`config.mk`:
```
export PLATFORM = ihp-sg13g2
export DESIGN_NAME = rpsc_interlock_card
export DESIGN_NICKNAME = d
export VERILOG_FILES = /design/src/rtl/rpsc_interlock_card.sv
export SDC_FILE = /design/constraint.sdc
export NUM_CORES = 1
export LEC_CHECK = 0
export BUFFER_PORTS_ARGS = -buffer_cell sg13g2_buf_4
export CORE_MARGIN = 17
export CORE_UTILIZATION = 25
export CTS_CLUSTER_SIZE = 8
export DETAILED_ROUTE_END_ITERATION = 7
export PLACE_DENSITY_LB_ADDON = 0.1
export SLEW_MARGIN = 5
export SYNTH_ARGS = -nofsm -noshare
export SYNTH_HDL_FRONTEND = slang
export SYNTH_SLANG_ARGS = --single-unit
export TNS_END_PERCENT = 30
```
`constraint.sdc`:
```
create_clock -name clk -period 1.7 [get_ports clk]
set_input_delay 0.085 -clock clk [delete_from_list [all_inputs] [get_ports clk]]
set_output_delay 0.085 -clock clk [all_outputs]
set_load 0.005 [all_outputs]
```
`src/rtl/rpsc_interlock_card.sv`:
```
// RPSC card interlock: synchronised/filtered alarm latch plus ground-hold / supply-ramp sequencer.
// Optional first-fault capture is built when RPSC_FIRST_FAULT_EN is defined.
module rpsc_interlock_card #(
   parameter int N_ALARM     = 8,
   parameter int FILT_LEN    = 4,
   parameter int HOLD_CYCLES = 128
) (
   input  logic               clk,
   input  logic               reset,
   input  logic [N_ALARM-1:0] alarm_i,
   input  logic [N_ALARM-1:0] alarm_mask_i,
   input  logic               ack_i,
   input  logic               ps_ready_i,
   input  logic               ps_act_i,
   input  logic               u_low_i,
   output logic [N_ALARM-1:0] alarm_latched_o,
   output logic               not_alarm_o,
   output logic               ground_hold_ok_o,
   output logic               on_perm_n_o,
   output logic               ps_on_n_o,
   output logic               ps_ok_n_o,
   output logic               u_low_n_o,
   output logic [2:0]         state_o,
   output logic [4:0]         first_fault_o,
   output logic               first_fault_vld_o
);

   localparam int NS = N_ALARM + 3;
   localparam int NF = N_ALARM + 1;
   localparam int FW = $clog2(FILT_LEN + 1);
   localparam int CW = $clog2(HOLD_CYCLES + 1);
   localparam logic [FW-1:0] FILT_LAST = FW'(FILT_LEN - 1);
   localparam logic [CW-1:0] HOLD_LAST = CW'(HOLD_CYCLES - 1);
   localparam logic [CW-1:0] HOLD_SAT  = CW'(HOLD_CYCLES);
   localparam logic [NF-1:0] FILT_RST  = {1'b0, {N_ALARM{1'b1}}};

   typedef enum logic [2:0] {
      ST_FAULT = 3'd0,
      ST_IDLE  = 3'd1,
      ST_ARMED = 3'd2,
      ST_RAMP  = 3'd3,
      ST_RUN   = 3'd4
   } state_t;

   logic [NS-1:0]          sync1_d, sync1_q, sync2_d, sync2_q;
   logic [NF-1:0]          filt_d, filt_q;
   logic [NF-1:0][FW-1:0]  filt_cnt_d, filt_cnt_q;
   logic [N_ALARM-1:0]     latched_d, latched_q;
   logic                   not_alarm_d, not_alarm_q;
   state_t                 state_d, state_q;
   logic [CW-1:0]          hold_cnt_d, hold_cnt_q;
   logic                   ghok_d, ghok_q;
   logic                   on_perm_n_d, on_perm_n_q;
   logic                   ps_ok_n_d, ps_ok_n_q;
   logic                   u_low_n_d, u_low_n_q;

   logic [N_ALARM-1:0]     alarm_filt;
   logic                   ps_act_filt, ps_ready_sync, u_low_sync;

   // Sync bit layout: [N-1:0] alarms, [N] ps_act, [N+1] ps_ready, [N+2] u_low
   always_comb begin
      sync1_d = {u_low_i, ps_ready_i, ps_act_i, alarm_i};
      sync2_d = sync1_q;
   end

   assign alarm_filt    = filt_q[N_ALARM-1:0];
   assign ps_act_filt   = filt_q[N_ALARM];
   assign ps_ready_sync = sync2_q[N_ALARM+1];
   assign u_low_sync    = sync2_q[N_ALARM+2];

   always_comb begin
      filt_d     = filt_q;
      filt_cnt_d = '0;
      for (int i = 0; i < NF; i++) begin
         if (sync2_q[i] != filt_q[i]) begin
            if (filt_cnt_q[i] == FILT_LAST) begin
               filt_d[i] = ~filt_q[i];
            end else begin
               filt_cnt_d[i] = filt_cnt_q[i] + 1'b1;
            end
         end
      end
   end

   // Set term is OR-ed last so a live fault wins over a simultaneous ack
   always_comb begin
      latched_d   = (latched_q & ~({N_ALARM{ack_i}} & ~alarm_filt)) | (alarm_filt & ~alarm_mask_i);
      not_alarm_d = ~|latched_q;
   end

   always_ff @(posedge clk or negedge reset) begin
      if (!reset) begin
         sync1_q     <= '0;
         sync2_q     <= '0;
         filt_q      <= FILT_RST;
         filt_cnt_q  <= '0;
         latched_q   <= '1;
         not_alarm_q <= 1'b0;
      end else begin
         sync1_q     <= sync1_d;
         sync2_q     <= sync2_d;
         filt_q      <= filt_d;
         filt_cnt_q  <= filt_cnt_d;
         latched_q   <= latched_d;
         not_alarm_q <= not_alarm_d;
      end
   end

   always_ff @(posedge clk or negedge reset) begin
      if (!reset) begin
         state_q     <= ST_FAULT;
         hold_cnt_q  <= '0;
         ghok_q      <= 1'b0;
         on_perm_n_q <= 1'b1;
         ps_ok_n_q   <= 1'b1;
         u_low_n_q   <= 1'b1;
      end else begin
         state_q     <= state_d;
         hold_cnt_q  <= hold_cnt_d;
         ghok_q      <= ghok_d;
         on_perm_n_q <= on_perm_n_d;
         ps_ok_n_q   <= ps_ok_n_d;
         u_low_n_q   <= u_low_n_d;
      end
   end

   // Hold counter only advances while staying in RAMP; every other path leaves it at zero
   always_comb begin
      state_d    = state_q;
      hold_cnt_d = '0;
      if (|latched_q) begin
         state_d = ST_FAULT;
      end else begin
         case (state_q)
            ST_FAULT: state_d = ST_IDLE;
            ST_IDLE:  if (ps_ready_sync) state_d = ST_ARMED;
            ST_ARMED: begin
               if (!ps_ready_sync)   state_d = ST_IDLE;
               else if (ps_act_filt) state_d = ST_RAMP;
            end
            ST_RAMP: begin
               if (!ps_ready_sync)              state_d = ST_IDLE;
               else if (!ps_act_filt)           state_d = ST_ARMED;
               else if (hold_cnt_q == HOLD_LAST) state_d = ST_RUN;
               else hold_cnt_d = (hold_cnt_q == HOLD_SAT) ? hold_cnt_q : hold_cnt_q + 1'b1;
            end
            ST_RUN: begin
               if (!ps_ready_sync)     state_d = ST_IDLE;
               else if (!ps_act_filt)  state_d = ST_ARMED;
            end
            default: state_d = ST_FAULT;
         endcase
      end
   end

   // Decoded from the next state and registered, so outputs change with state_o and never glitch
   always_comb begin
      ghok_d      = (state_d == ST_ARMED) || (state_d == ST_RAMP) || (state_d == ST_RUN);
      on_perm_n_d = ~ghok_d;
      ps_ok_n_d   = (state_d != ST_RUN);
      u_low_n_d   = ~((state_d == ST_RUN) && u_low_sync);
   end

   assign alarm_latched_o  = latched_q;
   assign not_alarm_o      = not_alarm_q;
   assign ground_hold_ok_o = ghok_q;
   assign on_perm_n_o      = on_perm_n_q;
   assign ps_on_n_o        = ~ps_act_filt;
   assign ps_ok_n_o        = ps_ok_n_q;
   assign u_low_n_o        = u_low_n_q;
   assign state_o          = state_q;

`ifdef RPSC_FIRST_FAULT_EN
   logic [4:0] first_fault_d, first_fault_q;
   logic       ff_vld_d, ff_vld_q;

   function automatic logic [4:0] lowest_set(input logic [N_ALARM-1:0] v);
      lowest_set = '0;
      for (int i = N_ALARM - 1; i >= 0; i--) begin
         if (v[i]) lowest_set = 5'(i);
      end
   endfunction

   // Capture only on a 0 -> non-zero transition, so the power-up all-ones latch never qualifies
   always_comb begin
      first_fault_d = first_fault_q;
      ff_vld_d      = ff_vld_q;
      if (latched_d == '0) begin
         first_fault_d = '0;
         ff_vld_d      = 1'b0;
      end else if (latched_q == '0) begin
         first_fault_d = lowest_set(latched_d);
         ff_vld_d      = 1'b1;
      end
   end

   always_ff @(posedge clk or negedge reset) begin
      if (!reset) begin
         first_fault_q <= '0;
         ff_vld_q      <= 1'b0;
      end else begin
         first_fault_q <= first_fault_d;
         ff_vld_q      <= ff_vld_d;
      end
   end

   assign first_fault_o     = first_fault_q;
   assign first_fault_vld_o = ff_vld_q;
`else
   assign first_fault_o     = 5'd0;
   assign first_fault_vld_o = 1'b0;
`endif

endmodule

```
`ihp-sg13g2_excerpts/config.mk`:
```
# Excerpt of ihp-sg13g2/config.mk
# The design's config.mk overrides what is set with ?=.
export DONT_USE_CELLS += \
sg13g2_lgcp_1 \
sg13g2_sighold \
sg13g2_slgcp_1 \
sg13g2_dfrbp_2
export IO_PLACER_V ?= Metal2
export IO_PLACER_H ?= Metal3
export CORE_MARGIN ?= 17.5
export PLACE_DENSITY ?= 0.65
export MIN_ROUTING_LAYER    ?= Metal2
export MAX_ROUTING_LAYER    ?= Metal5
```
`ihp-sg13g2_excerpts/tech.lef`:
```
# Excerpt of ihp-sg13g2/lef/sg13g2_tech.lef
LAYER Metal1
  TYPE ROUTING ;
  DIRECTION HORIZONTAL ;
  PITCH 0.42 ;
  WIDTH 0.16 ;
END Metal1
LAYER Metal2
  TYPE ROUTING ;
  DIRECTION VERTICAL ;
  PITCH 0.48 ;
  WIDTH 0.20 ;
END Metal2
LAYER Metal3
  TYPE ROUTING ;
  DIRECTION HORIZONTAL ;
  PITCH 0.42 ;
  WIDTH 0.20 ;
END Metal3
LAYER Metal4
  TYPE ROUTING ;
  DIRECTION VERTICAL ;
  PITCH 0.48 ;
  WIDTH 0.20 ;
END Metal4
LAYER Metal5
  TYPE ROUTING ;
  DIRECTION HORIZONTAL ;
  PITCH 0.42 ;
  WIDTH 0.20 ;
END Metal5
# Excerpt of ihp-sg13g2/lef/sg13g2_stdcell.lef
SITE CoreSite
  CLASS CORE ;
  SIZE 0.48 BY 3.78 ;
END CoreSite
```
`ihp-sg13g2_excerpts/setRC.tcl`:
```
# Excerpt of ihp-sg13g2/setRC.tcl
# Resistance in kohm and capacitance in pF, per um of wire. Final timing uses extracted values instead.
set_layer_rc -layer Metal2 -resistance 2.53519E-03 -capacitance 1.69121E-04
set_layer_rc -layer Metal3 -resistance 1.54329E-03 -capacitance 1.82832E-04
set_layer_rc -layer Metal4 -resistance 6.31424E-04 -capacitance 1.66454E-04
set_layer_rc -layer Metal5 -resistance 6.84051E-04 -capacitance 8.57431E-05
set_wire_rc -signal -resistance 2.07259E-03 -capacitance 1.73072E-04
set_wire_rc -clock -resistance 2.48603E-03 -capacitance 1.44812E-04
```
`ihp-sg13g2_excerpts/cells.lib`:
```
/* An excerpt, not the whole library; the values are those that the flow read. Cells: for some kinds
   of gate, the type with the most instances after synthesis of the first run. It also covers part
   of the worst setup path after layout of the first run. Some of that path's arcs have their delay
   table, with only the index points near the path's slews and loads. The other tables are samples,
   cut to their first index points. Other cells, attributes and tables are omitted. */
/* ihp-sg13g2/lib/sg13g2_stdcell_typ_1p20V_25C.lib */
library (sg13g2_stdcell_typ_1p20V_25C) {
  delay_model : table_lookup;
  capacitive_load_unit (1,pf);
  leakage_power_unit : "1pW";
  time_unit : "1ns";
  voltage_unit : "1V";
  nom_temperature : 25;
  nom_voltage : 1.2;
  operating_conditions (sg13g2_stdcell_typ_1p20V_25C) {
    process : 1;
    temperature : 25;
    voltage : 1.2;
  }
  power_lut_template (POWER_7x7ds1) {
    variable_1 : input_transition_time;
    variable_2 : total_output_net_capacitance;
  }
  lu_table_template (TIMING_DELAY_7x7ds1) {
    variable_1 : input_net_transition;
    variable_2 : total_output_net_capacitance;
  }
  power_lut_template (passive_POWER_7x1ds1) {
    variable_1 : input_transition_time;
  }
  cell (sg13g2_a21oi_1) {
    area : 9.072;
    cell_leakage_power : 114.477;
    pin (Y) {
      direction : "output";
      function : "!((A1*A2)+B1)";
      max_capacitance : 0.3;
    }
    pin (A1) {
      direction : "input";
      capacitance : 0.00301392;
    }
    pin (A2) {
      direction : "input";
      capacitance : 0.00304949;
    }
    pin (B1) {
      direction : "input";
      capacitance : 0.00287829;
    }
  }
  cell (sg13g2_buf_1) {
    area : 7.2576;
    pin (X) {
      direction : "output";
      function : "A";
      max_capacitance : 0.3;
      timing () {
        related_pin : "A";
        timing_sense : positive_unate;
        timing_type : combinational;
        cell_fall (TIMING_DELAY_7x7ds1) {
          index_1 ("0.0186, 0.0966, 0.174");
          index_2 ("0.001, 0.0234, 0.039");
          values ( \
            "0.0526983, 0.107891, 0.142774", \
            "0.0854813, 0.142136, 0.177085", \
            "0.105421, 0.163464, 0.198522" \
          );
        }
      }
    }
    pin (A) {
      direction : "input";
      capacitance : 0.00226339;
    }
  }
  cell (sg13g2_dfrbpq_1) {
    area : 48.9888;
    cell_leakage_power : 510.516;
    pin (Q) {
      direction : "output";
      function : "IQ";
      max_capacitance : 0.3;
      timing () {
        related_pin : "CLK";
        timing_sense : non_unate;
        timing_type : rising_edge;
        cell_rise (TIMING_DELAY_7x7ds1) {
          index_1 ("0.0186, 0.0966");
          index_2 ("0.001, 0.0234, 0.039");
          values ( \
            "0.156312, 0.221556, 0.264872", \
            "0.193883, 0.259702, 0.303134" \
          );
        }
      }
    }
    pin (CLK) {
      direction : "input";
      capacitance : 0.00276968;
      internal_power () {
        rise_power (passive_POWER_7x1ds1) {
          index_1 ("0.0186, 0.0966");
          values ( \
            "0.0110468, 0.0106605" \
          );
        }
      }
    }
    pin (D) {
      direction : "input";
      capacitance : 0.00141962;
    }
    pin (RESET_B) {
      direction : "input";
      capacitance : 0.00508666;
    }
    ff (IQ,IQN) {
      clear : "RESET_B'";
      clocked_on : "CLK";
      next_state : "D";
    }
  }
  cell (sg13g2_nand2_1) {
    area : 7.2576;
    cell_leakage_power : 81.2456;
    pin (Y) {
      direction : "output";
      function : "!(A*B)";
      max_capacitance : 0.3;
    }
    pin (A) {
      direction : "input";
      capacitance : 0.00288593;
    }
    pin (B) {
      direction : "input";
      capacitance : 0.00297812;
    }
  }
  cell (sg13g2_nand4_1) {
    area : 10.8864;
    pin (Y) {
      direction : "output";
      function : "!(A*B*C*D)";
      max_capacitance : 0.3;
      timing () {
        related_pin : "B";
        timing_sense : negative_unate;
        timing_type : combinational;
        cell_fall (TIMING_DELAY_7x7ds1) {
          index_1 ("0.0186, 0.0966, 0.174");
          index_2 ("0.001, 0.0234");
          values ( \
            "0.0712232, 0.249198", \
            "0.0971045, 0.281225", \
            "0.115536, 0.311595" \
          );
        }
      }
      timing () {
        related_pin : "C";
        timing_sense : negative_unate;
        timing_type : combinational;
        cell_fall (TIMING_DELAY_7x7ds1) {
          index_1 ("0.0186, 0.0966");
          index_2 ("0.001, 0.0234, 0.039");
          values ( \
            "0.0791897, 0.257114, 0.379621", \
            "0.10484, 0.287102, 0.410026" \
          );
        }
      }
    }
    pin (A) {
      direction : "input";
      capacitance : 0.00287103;
    }
    pin (B) {
      direction : "input";
      capacitance : 0.00301034;
    }
    pin (C) {
      direction : "input";
      capacitance : 0.00302907;
    }
    pin (D) {
      direction : "input";
      capacitance : 0.00299934;
    }
  }
  cell (sg13g2_nor2_1) {
    area : 7.2576;
    cell_leakage_power : 82.9235;
    pin (Y) {
      direction : "output";
      function : "!(A+B)";
      max_capacitance : 0.3;
      timing () {
        related_pin : "B";
        timing_sense : negative_unate;
        timing_type : combinational;
        cell_rise (TIMING_DELAY_7x7ds1) {
          index_1 ("0.0186, 0.0966, 0.174");
          index_2 ("0.001, 0.0234, 0.039");
          values ( \
            "0.0354437, 0.167884, 0.257977", \
            "0.0583183, 0.203188, 0.293381", \
            "0.0706742, 0.236449, 0.327929" \
          );
        }
      }
      internal_power () {
        related_pin : "B";
        rise_power (POWER_7x7ds1) {
          index_1 ("0.0186, 0.0966");
          index_2 ("0.001, 0.0234, 0.039");
          values ( \
            "0.00214703, 0.00254861, 0.00255102", \
            "0.00206685, 0.00230515, 0.00233929" \
          );
        }
      }
    }
    pin (A) {
      direction : "input";
      capacitance : 0.00304068;
    }
    pin (B) {
      direction : "input";
      capacitance : 0.00291906;
    }
  }
  cell (sg13g2_nor2_2) {
    area : 10.8864;
    pin (Y) {
      direction : "output";
      function : "!(A+B)";
      max_capacitance : 0.3;
      timing () {
        related_pin : "A";
        timing_sense : negative_unate;
        timing_type : combinational;
        cell_rise (TIMING_DELAY_7x7ds1) {
          index_1 ("0.174, 0.3294, 0.6408");
          index_2 ("0.001, 0.0234, 0.039");
          values ( \
            "0.0745904, 0.16073, 0.209575", \
            "0.0886413, 0.198483, 0.254663", \
            "0.103554, 0.253653, 0.325128" \
          );
        }
      }
    }
    pin (A) {
      direction : "input";
      capacitance : 0.00580332;
    }
    pin (B) {
      direction : "input";
      capacitance : 0.00560432;
    }
  }
}
```
; ---- Use of the excerpt's cells after synthesis of the first run
[synth_cell_usage]
columns = cell, n, area_um2
row1 = dfrbpq_1, 82, 4017.1
row2 = nor2_1, 53, 384.7
row3 = a21oi_1, 24, 217.7
row4 = nand2_1, 22, 159.7
row5 = buf_1, 6, 43.5
row6 = nand4_1, 5, 54.4
row7 = nor2_2, 1, 10.9
row8 = types not in the excerpt (18), 67, 727.5
row9 = total, 260, 5615.5

; ---- Cell delays on the worst setup path of the routed design of the first run
; Extracted parasitics: loads include the wires, and delays are computed at the effective capacitance, not at the whole load.
[layout_launch]
path_type = reg2reg
launch_clock_arrival_ns = 0.2905
[layout_path_arcs]
columns = cell, arc, edge_in_out, wire_delay_in_ns, in_slew_ns, output_load_pF, arc_delay_ns
row1 = dfrbpq_1, CLK->Q, rise->rise, 0.0000, 0.0280, 0.0130, 0.1958
row2 = nand4_1, C->Y, rise->fall, 0.0001, 0.0616, 0.0214, 0.2575
row3 = nor2_2, A->Y, fall->rise, 0.0006, 0.2606, 0.0160, 0.1486
row4 = nand4_1, B->Y, rise->fall, 0.0002, 0.1105, 0.0080, 0.1589
row5 = buf_1, A->X, fall->fall, 0.0001, 0.1362, 0.0349, 0.1785
row6 = nand2b_1, A_N->Y, fall->fall, 0.0001, 0.1140, 0.0033, 0.1093
row7 = nor2_1, B->Y, fall->rise, 0.0000, 0.0365, 0.0024, 0.0492
[layout_path_end]
t_arrival_ns = 1.3895
t_required_ns = 1.8702
slack_ns = 0.4807

==> results of run 1 <==
per-layer routing:
layer	track usage	wire (µm)
Metal5	0	0
Metal4	0	44
Metal3	0.0547	3390
Metal2	0.0970	4960
cells by family after synthesis:
logic type	Yosys count	share of synthesized area
DFF	82	0.715
and+or+nand+nor	99	0.141
xor gates and xnor gates	25	0.0646
AOI/OAI and AO/OA	30	0.0501
buffers and inverters	22	0.0249
other	1	0.00129
muxes	1	0.00323
flip-flops by register name, summed over array words and instances (netlist names):
| signal | flops |
|---|---|
| filt_cnt_q | 27 |
| sync1_q | 11 |
| sync2_q | 11 |
| filt_q | 9 |
| alarm_latched_o | 8 |
| hold_cnt_q | 8 |
| state_o | 3 |
| ground_hold_ok_o | 1 |
| not_alarm_o | 1 |
| on_perm_n_o | 1 |
| ps_ok_n_o | 1 |
| u_low_n_o | 1 |
layout by cell type (no fill, tap or decap), types with 5 or more instances in the layout:
cell type      instances
inv_1                 29
a21oi_1               24
buf_4                 38
xor2_1                13
dlygate4sd3_1         20
nand2_1               22
buf_16                16
and2_1                 6
dfrbpq_1              82
nand4_1                5
tielo                  6
buf_1                 12
nor2_1                53
xnor2_1               12
what timing repair did:
action                                 in CTS  in global routing
hold buffers                               20                  0
endpoints found under the hold margin      23                  0
setup buffers                               0                  0
power breakdown:
part	internal [mW]	switching, mW	total (mW)
clock	1.43	0.622	2.05
combinational	0.348	0.299	0.647
sequential	3.13	0.192	3.33
worst max-delay path, delay by kind of cell, from the launching register on:
kind                   cells  cell delay (ns)
buffers and inverters      1             0.18
and+or+nand+nor            5             0.73
DFF                        1             0.20
stage by stage:
step | instances | worst slack (ns) | instance area (µm²)
3_3_place_gp | 309 | 0.493 | 6240
4_1_cts | 360 | 0.457 | 7390
3_5_place_dp | 309 | 0.469 | 6240
5_1_grt | 360 | 0.337 | 7390
2_1_floorplan | 265 | 0.686 | 5650
6_report | 360 | 0.481 | 7390
cell type report:
class / instances / area [µm²] / share of cell area
tie cells: 6 / 43.5 / 0.00589
clock buffers: 17 / 749 / 0.101
repair buffers: 71 / 974 / 0.132
flip-flops and latches: 82 / 4020 / 0.543
inverters: 15 / 81.6 / 0.0110
multi-input cells: 155 / 1450 / 0.196
clock inverters: 14 / 76.2 / 0.0103
worst paths after layout:
path	cells after the start	startpoint	to
min in group asynchronous	2	reset	ground_hold_ok_o$_DFF_PN0_
max in group asynchronous	4	reset	filt_cnt_q[17]$_DFF_PN0_
worst max-delay path	6	alarm_latched_o[1]$_DFF_PN1_	hold_cnt_q[7]$_DFFE_PN0P_
worst min-delay path	3	ack_i	alarm_latched_o[0]$_DFF_PN1_
worst min register to register	0	sync1_q[8]$_DFF_PN0_	sync2_q[8]$_DFF_PN0_
worst max register to register	6	alarm_latched_o[1]$_DFF_PN1_	hold_cnt_q[7]$_DFFE_PN0P_
==> impl_metrics.csv, run 1 <==
group,metric,value,unit
run_status,status,"finished, violations left",
run_status,violations,"fanout limit",
drt,routedWlPerCell,23.3,µm
cells_and_area,fin_util,0.336,
clocking,cts_tree,"done",
global_routing,grt_first_pass_wirelength,13300,µm
timing,clock_skew,0.00265,ns
global_routing,overflow,0,
timing,tightest_slew,0.261,ns
synthesis,ys_warn_count,1,
synthesis,synth_top_area_frac,0.715,
pwr,total_power,6.03,mW
worst_setup_path,r2r_setup_slack,0.48,ns
pwr,power_density,815,nW/µm²
pwr,p_leak,966,nW
synthesis,synth.most_common_cell,"dfrbpq_1",
worst_setup_path,crit_arrival,1.39,ns
worst_setup_path,cp_max_fo,8,
timing,rsz0062_at_grt,"false",
floorplan,ios,45,
drt,ant_nets,0,
worst_setup_path,cp_slowest_stage_delay,0.26,ns
hold_path,min_path_type,"input pin to flip-flop",
placed_design,place_hpwl,6190,µm
worst_setup_path,cp_common_cell,"nand4_1",
pwr,irDropWorstVdd,0.00656,V
synthesis,synthTopCellsByArea,"dfrbpq_1 72%, nor2_1 6.8%, a21oi_1 3.9%",
clocking,cts.repair.resized,0,
synthesis,synth_top_cell_by_area,"dfrbpq_1",
worst_setup_path,endpoint_kind,"flip-flop",
timing,hold_viol,0,
cells_and_area,fillers,1382,
synthesis,ys.flop_type,"dfrbpq_1",
synthesis,netlist_top_cells_count,"82 x dfrbpq_1, 53 x nor2_1, 24 x a21oi_1",
cells_and_area,drive_above_1_share,0.158,
drt,first_pass_iters,4,
synthesis,ys_seq_area_frac,0.715,
synthesis,ys_seq_elements,82,
timing,final-setup-viol-count,0,
drt,drt_iter0_markers,39,
synthesis,synth_cell_types,25,
placed_design,portBuffers,38,
global_routing,grt_pass1_vias,2101,
clocking,clk_path_buf_depth,2,
cells_and_area,syn2layout_area_growth,31.7,%
cells_and_area,antenna_cells,0,
floorplan,die_w,184,µm
floorplan,dieArea,33800,µm²
clocking,clk_latency,0.29,ns
floorplan,initial_core_util,0.255,
drt,drcViolationCount,0,
global_routing,antenna_found_initial,0,
timing,drv_fanout,1,
global_routing,grt_max_degree,17,
floorplan,num_rows,39,
clocking,cts_htree_levels,4,
drt,num_vias,1927,
synthesis,synthCells,260,
drt,routed_wl,8400,µm
worst_setup_path,crit_slowest_cell,"nand4_1",
worst_setup_path,setup.worst_path.start_class,"flip-flop",
floorplan,core-area,22000,µm²
worst_setup_path,crit_chain,"nand4_1, nor2_2, nand4_1, buf_1, nand2b_1, nor2_1",
timing,period_minus_slack,1.22,ns
timing,whs,0.111,ns
worst_setup_path,cp.required,1.87,ns
worst_setup_path,critPathKind,"flip-flop to flip-flop",
clocking,cts_made_buffers,17,
timing,post-route-period-util,0.717,
clocking,cts_num_sinks,82,
synthesis,netlist_area,5620,µm²
floorplan,nWellTaps,0,
clocking,cts-root-buf,"buf_8",
timing,tns,0,ns
timing,fmax,820,MHz
global_routing,track_usage,0.0367,
drt,via_per_inst,5.35,
flow_run,maxCapViolations,0,
synthesis,syn_avg_cell_area,21.6,µm²
placed_design,gp_congestion,0.469,
cells_and_area,nets,370,
timing,slew_viol_final,0,
timing,slew_headroom,0.896,
clocking,clkTransAtPathRegs,0.03,ns
floorplan,die_y,184,µm
No activity file was read; power rests on OpenSTA's default activity.
==> run 2, diff against run 1 <==
--- a/config.mk
+++ b/config.mk
@@ -5,6 +5,7 @@
 export SDC_FILE = /design/constraint.sdc
 export NUM_CORES = 1
 export LEC_CHECK = 0
+export ABC_AREA = 1
 export BUFFER_PORTS_ARGS = -buffer_cell sg13g2_buf_4
 export CORE_MARGIN = 17
 export CORE_UTILIZATION = 25
==> constraint.sdc (replaced) <==
create_clock -name clk -period 1.1 [get_ports clk]
set_input_delay 0.055 -clock clk [delete_from_list [all_inputs] [get_ports clk]]
set_output_delay 0.055 -clock clk [all_outputs]
set_load 0.005 [all_outputs]
==> impl_metrics.csv, run 2 <==
group,metric,value,unit
run_status,status,"finished, violations left",
run_status,violations,"fanout limit",
drt,via_per_inst,5.14,
cells_and_area,top_register,"filt_cnt_q",
cells_and_area,fillers,1430,
clocking,cts-root-buf,"buf_8",
synthesis,ys_seq_area_frac,0.698,
cells_and_area,reg_top3,"filt_cnt_q x27, sync1_q x11, sync2_q x11",
floorplan,num_rows,39,
synthesis,netlist_area,5750,µm²
cells_and_area,multi_input_area,1410,µm²
synthesis,synthCells,292,
floorplan,initial_core_util,0.258,
placed_design,place_hpwl,6320,µm
pwr,power_density,1210,nW/µm²
cells_and_area,nets,424,
flow_run,maxCapViolations,0,
drt,first_pass_iters,4,
pwr,seqPwrFrac,0.544,
floorplan,die_y,186,µm
clocking,cts_made_buffers,17,
clocking,clk_latency,0.29,ns
timing,clock_skew,0.00253,ns
synthesis,synthTopCellsByArea,"dfrbpq_1 70%, inv_1 5.6%, xnor2_1 4.3%",
timing,slew_headroom,0.911,
cells_and_area,syn2layout_area_growth,35.7,%
pwr,intPower,7.64,mW
timing,final-setup-viol-count,0,
pwr,p_sw_frac,0.188,
pwr,power.switching,1.77,mW
timing,rsz0062_at_grt,"true",
placed_design,gp_congestion,0.501,
timing,drv_fanout,1,
worst_setup_path,crit_arrival,1.25,ns
timing,post-route-period-util,0.979,
clocking,clkTransAtPathRegs,0.03,ns
cells_and_area,regArea,4020,µm²
placed_design,portBuffers,38,
pwr,p_leak,958,nW
timing,tns,0,ns
drt,ant_nets,0,
timing,hold_viol,0,
worst_setup_path,cp.required,1.28,ns
floorplan,die_w,186,µm
synthesis,netlist_top_cells_count,"82 x dfrbpq_1, 59 x inv_1, 24 x nor2_1",
placed_design,placed_cells,355,
global_routing,grt_max_degree,17,
synthesis,synth_cell_types,22,
pwr,irDropWorstVdd,0.0130,V
clocking,cts_htree_levels,4,
cells_and_area,layout.cells.non_filler,414,
worst_setup_path,setup.worst_path.start_class,"flip-flop",
pwr,pwr-share-comb,0.118,
worst_setup_path,critPathKind,"flip-flop to flip-flop",
hold_path,min_path_type,"input pin to flip-flop",
synthesis,synth_top_cell_by_area,"dfrbpq_1",
global_routing,grt_pass1_vias,2408,
drt,routed_wl,8500,µm
clocking,cts_tree,"done",
global_routing,track_usage,0.0365,
floorplan,dieArea,34500,µm²
cells_and_area,antenna_cells,0,
cells_and_area,layout_commonest_cell,"dfrbpq_1",
worst_setup_path,r2r_setup_slack,0.02,ns
cells_and_area,drive_above_1_share,0.225,
synthesis,synth.most_common_cell,"dfrbpq_1",
drt,drcViolationCount,0,
synthesis,ys.flop_type,"dfrbpq_1",
clocking,clk_path_buf_depth,2,
pwr,clkPwrFrac,0.339,
timing,tightest_slew,0.224,ns
floorplan,core-area,22300,µm²
placed_design,placed_cell_area,6510,µm²
global_routing,overflow,0,
synthesis,ys_seq_elements,82,
drt,num_vias,2129,
drt,routedWlPerCell,20.5,µm
cells_and_area,final_area,7810,µm²
cells_and_area,fin_util,0.350,
synthesis,synth_top_area_frac,0.698,
worst_setup_path,endpoint_kind,"flip-flop",
synthesis,ys_warn_count,1,
cells_and_area,most-common-layout-cells,"78 x dfrbpq_1, 68 x inv_1, 40 x buf_4",
timing,period_minus_slack,1.08,ns
worst_setup_path,cp_max_fo,4,
global_routing,antenna_found_initial,0,
synthesis,syn_avg_cell_area,19.7,µm²
global_routing,grt_first_pass_wirelength,14100,µm
floorplan,ios,45,
timing,slew_viol_final,0,
floorplan,nWellTaps,0,
clocking,cts_num_sinks,82,
timing,fmax,929,MHz
drt,drt_iter0_markers,73,
cells_and_area,largest_reg_flops,27,
-- run 2: repair_timing --
action | in CTS | in global routing
pin swaps | 1 | 6
setup buffers | 4 | 4
hold buffers | 20 | 0
endpoints found under the setup margin | 9 | 13
resized for setup | 3 | 18
hold endpoints to repair | 21 | 0
-- run 2: worst paths after layout --
kind | start | cells after the start | to
worst max-delay path | hold_cnt_q[2]$_DFFE_PN0P_ | 10 | on_perm_n_o$_DFF_PN1_
worst min-delay path | ack_i | 3 | alarm_latched_o[6]$_DFF_PN1_
max in group asynchronous | reset | 4 | filt_cnt_q[3]$_DFF_PN0_
worst max register to register | hold_cnt_q[2]$_DFFE_PN0P_ | 10 | on_perm_n_o$_DFF_PN1_
worst min register to register | sync1_q[0]$_DFF_PN0_ | 0 | sync2_q[0]$_DFF_PN0_
min in group asynchronous | reset | 2 | alarm_latched_o[4]$_DFF_PN1_
-- run 2: final cells by class --
class	count	share of cell area
Sequential cell	82	0.516
Clock inverter	14	0.00976
Timing Repair Buffer	93	0.149
Multi-Input combinational cell	142	0.180
Tie cell	6	0.00558
Clock buffer	17	0.0960
Inverter	60	0.0442
-- run 2: cells by family (layout without fill, tap and decap cells) --
family / Yosys count / count (layout) / synth area share
other cells: 1 / 6 / 0.00126
simple gates: 95 / 95 / 0.143
xor+xnor: 18 / 18 / 0.0454
compound gates: 29 / 29 / 0.0467
flops: 82 / 82 / 0.698
buf+inv: 67 / 184 / 0.0659
-- run 2: metrics by stage --
| stage | power (mW) | setup slack [ns] | hold slack (ns) |
|---|---|---|---|
| global route | 9.83 | -0.0737 | 0.0415 |
| floorplan | 5.67 | 0.0635 | 0.0872 |
| CTS | 9.52 | 0.00976 | 0.0250 |
| detailed placement | 6.21 | -0.0340 | 0.147 |
| finish | 9.42 | 0.0231 | 0.0392 |
| global placement | 6.20 | 0.00746 | 0.147 |
-- run 2: routing by layer --
layer / track usage / share of wire / routed length [µm] / vias up
Metal1: - / - / - / 1198
Metal2: 0.0832 / 0.51 / 4370 / 923
Metal3: 0.0645 / 0.48 / 4100 / 8
Metal4: 0 / 0.0032 / 27 / 0
Metal5: 0 / 0 / 0 / -
-- run 2: critical path: stages, from the launching register on --
cell and delay (ns):
dfrbpq_1 0.19, nor2b_2 0.12, nand3_1 0.12, nor3_2 0.16, nand3_1 0.10, nand2_1 0.06, nand2_2 0.05, nand2_2 0.03
nand2_2 0.05, nand2_2 0.05, nand2_1 0.04
-- run 2: power groups by stage --
stage | Combinational (mW) | Clock [mW] | Sequential, mW
after floorplan | 0.590 | 0 | 5.08
after global placement | 1.06 | 0 | 5.14
after detailed placement | 1.07 | 0 | 5.14
after CTS | 1.14 | 3.27 | 5.11
after global routing | 1.28 | 3.38 | 5.18
final | 1.11 | 3.19 | 5.12
==> run 3, diff against run 2 <==
--- a/config.mk
+++ b/config.mk
@@ -11,6 +11,7 @@
 export CORE_UTILIZATION = 25
 export CTS_CLUSTER_SIZE = 8
 export DETAILED_ROUTE_END_ITERATION = 7
+export GPL_TIMING_DRIVEN = 0
 export PLACE_DENSITY_LB_ADDON = 0.1
 export SLEW_MARGIN = 5
 export SYNTH_ARGS = -nofsm -noshare
==> impl_metrics.csv, run 3 (synthesis results as in run 2) <==
group,metric,value,unit
worst_setup_path,crit_arrival,1.24,ns
global_routing,grt_max_degree,17,
cells_and_area,most-common-layout-cells,"79 x dfrbpq_1, 67 x inv_1, 37 x buf_4",
worst_setup_path,critPathKind,"flip-flop to flip-flop",
pwr,power_density,1220,nW/µm²
timing,tightest_slew,0.268,ns
placed_design,place_hpwl,6370,µm
clocking,cts_made_buffers,17,
run_status,status,"finished, violations left",
timing,clock_skew,0.00580,ns
placed_design,portBuffers,37,
floorplan,die_y,186,µm
cells_and_area,layout_commonest_cell,"dfrbpq_1",
floorplan,die_w,186,µm
clocking,clk_path_buf_depth,2,
drt,routed_wl,8780,µm
placed_design,gp_congestion,0.500,
floorplan,dieArea,34500,µm²
timing,drv_fanout,1,
clocking,clkTransAtPathRegs,0.03,ns
floorplan,core-area,22300,µm²
cells_and_area,top_register,"filt_cnt_q",
floorplan,ios,45,
drt,drt_iter0_markers,63,
worst_setup_path,path_buf_inv,1,
placed_design,pre_cts_ws,-0.292,ns
clocking,cts_num_sinks,82,
pwr,irDropWorstVdd,0.00853,V
worst_setup_path,cpLargestDelayFamily,"simple AND/OR/NAND/NOR gates",
worst_setup_path,cp_max_fo,4,
drt,via_per_inst,5.12,
worst_setup_path,crit_start,"hold_cnt_q[1]$_DFFE_PN0P_",
worst_setup_path,endpoint_kind,"flip-flop",
global_routing,antenna_found_initial,0,
pwr,total_power,9.38,mW
worst_setup_path,crit_chain,"nand2_2, nor2b_2, nand3_1, nor3_2, buf_1, nand3_1, nand2_1, nand2_1, nand3_1, a21oi_1",
timing,slew_viol_final,0,
floorplan,initial_core_util,0.258,
cells_and_area,drive_above_1_share,0.198,
worst_setup_path,cp_common_cell,"nand3_1",
worst_setup_path,cp.required,1.27,ns
run_status,violations,"fanout limit",
worst_setup_path,endpoint,"state_o[0]$_DFF_PN0_",
clocking,clk_latency,0.29,ns
clocking,cts-root-buf,"buf_8",
clocking,cts_tree,"done",
worst_setup_path,r2r_end,"state_o[0]$_DFF_PN0_",
worst_setup_path,r2r_setup_slack,0.03,ns
drt,num_vias,2096,
cells_and_area,antenna_cells,0,
cells_and_area,reg_top3,"filt_cnt_q x27, sync1_q x11, sync2_q x11",
timing,setup_ws,0.0302,ns
drt,ant_nets,0,
worst_setup_path,cp_slowest_stage_delay,0.19,ns
timing,fmax,935,MHz
drt,drcViolationCount,0,
pwr,p_leak,965,nW
timing,rsz0062_at_grt,"true",
worst_setup_path,ff2ff_path_depth,10,
hold_path,min_path_type,"input pin to async pin",
cells_and_area,nets,419,
global_routing,grt_first_pass_wirelength,14600,µm
timing,hold_viol,0,
global_routing,overflow,0,
clocking,cts_htree_levels,4,
floorplan,nWellTaps,0,
worst_setup_path,crit_slowest_cell,"dfrbpq_1",
drt,first_pass_iters,4,
drt,routedWlPerCell,21.5,µm
floorplan,num_rows,39,
worst_setup_path,worst-path-stages,10,
timing,slew_headroom,0.893,
global_routing,track_usage,0.0380,
timing,period_minus_slack,1.07,ns
cells_and_area,syn2layout_area_growth,34.1,%
timing,post-route-period-util,0.973,
cells_and_area,final_area,7710,µm²
cells_and_area,largest_reg_flops,27,
timing,final-setup-viol-count,0,
global_routing,grt_pass1_vias,2404,
flow_run,maxCapViolations,0,
worst_setup_path,setup.worst_path.start_class,"flip-flop",
worst_setup_path,rr_startpoint,"hold_cnt_q[1]$_DFFE_PN0P_",
placed_design,placed_cell_area,6430,µm²
timing,tns,0,ns
## run 3: routing by layer
metal	part of all wire	wire length (µm)	track usage	up-vias
Metal3	0.46	4010	0.0658	6
Metal2	0.54	4760	0.0886	901
Metal1	-	-	-	1189
Metal5	0	0	0	-
Metal4	0.0011	10	0	0
## run 3: worst min-delay path by stage
stage                              end  slack, ns  cells past startpoint
3_3_place_gp      sync1_q[5]$_DFF_PN0_       0.15                      1
4_1_cts        filt_cnt_q[5]$_DFF_PN0_       0.13                      2
2_1_floorplan     sync1_q[0]$_DFF_PN0_       0.09                      0
6_report       filt_cnt_q[5]$_DFF_PN0_       0.13                      2
3_5_place_dp      sync1_q[5]$_DFF_PN0_       0.15                      1
5_1_grt        filt_cnt_q[9]$_DFF_PN0_       0.15                      2
## run 3: through the flow
stage | hold WS (ns) | utilization | cells
3_5_place_dp | 0.147 | 0.288 | 348
3_3_place_gp | 0.147 | 0.284 | 334
4_1_cts | 0.135 | 0.344 | 407
6_report | 0.133 | 0.346 | 409
2_1_floorplan | 0.0872 | - | 297
5_1_grt | 0.151 | 0.346 | 409
## run 3: layout make-up
type	count	area (µm²)
buffer	7	50.8
inverter	60	350
clock inverter	14	76.2
tie	6	43.5
timing repair buffer	81	1030
clock buffer	17	749
sequential	82	4020
multi-input combinational	142	1390
fill	1418	14600
## run 3: power by group
part | switching [mW] | internal (mW) | total, mW
Clock | 0.975 | 2.21 | 3.19
Sequential | 0.273 | 4.86 | 5.13
Combinational | 0.527 | 0.532 | 1.06
## run 3: what timing repair did
| item | 4_1_cts | 5_1_grt |
|---|---|---|
| hold buffers | 19 | 0 |
| setup buffers | 10 | 2 |
| gates resized for setup | 11 | 8 |
| endpoints found under the hold margin | 19 | 0 |
| pin swaps | 4 | 4 |
| endpoints found under the setup margin | 15 | 14 |
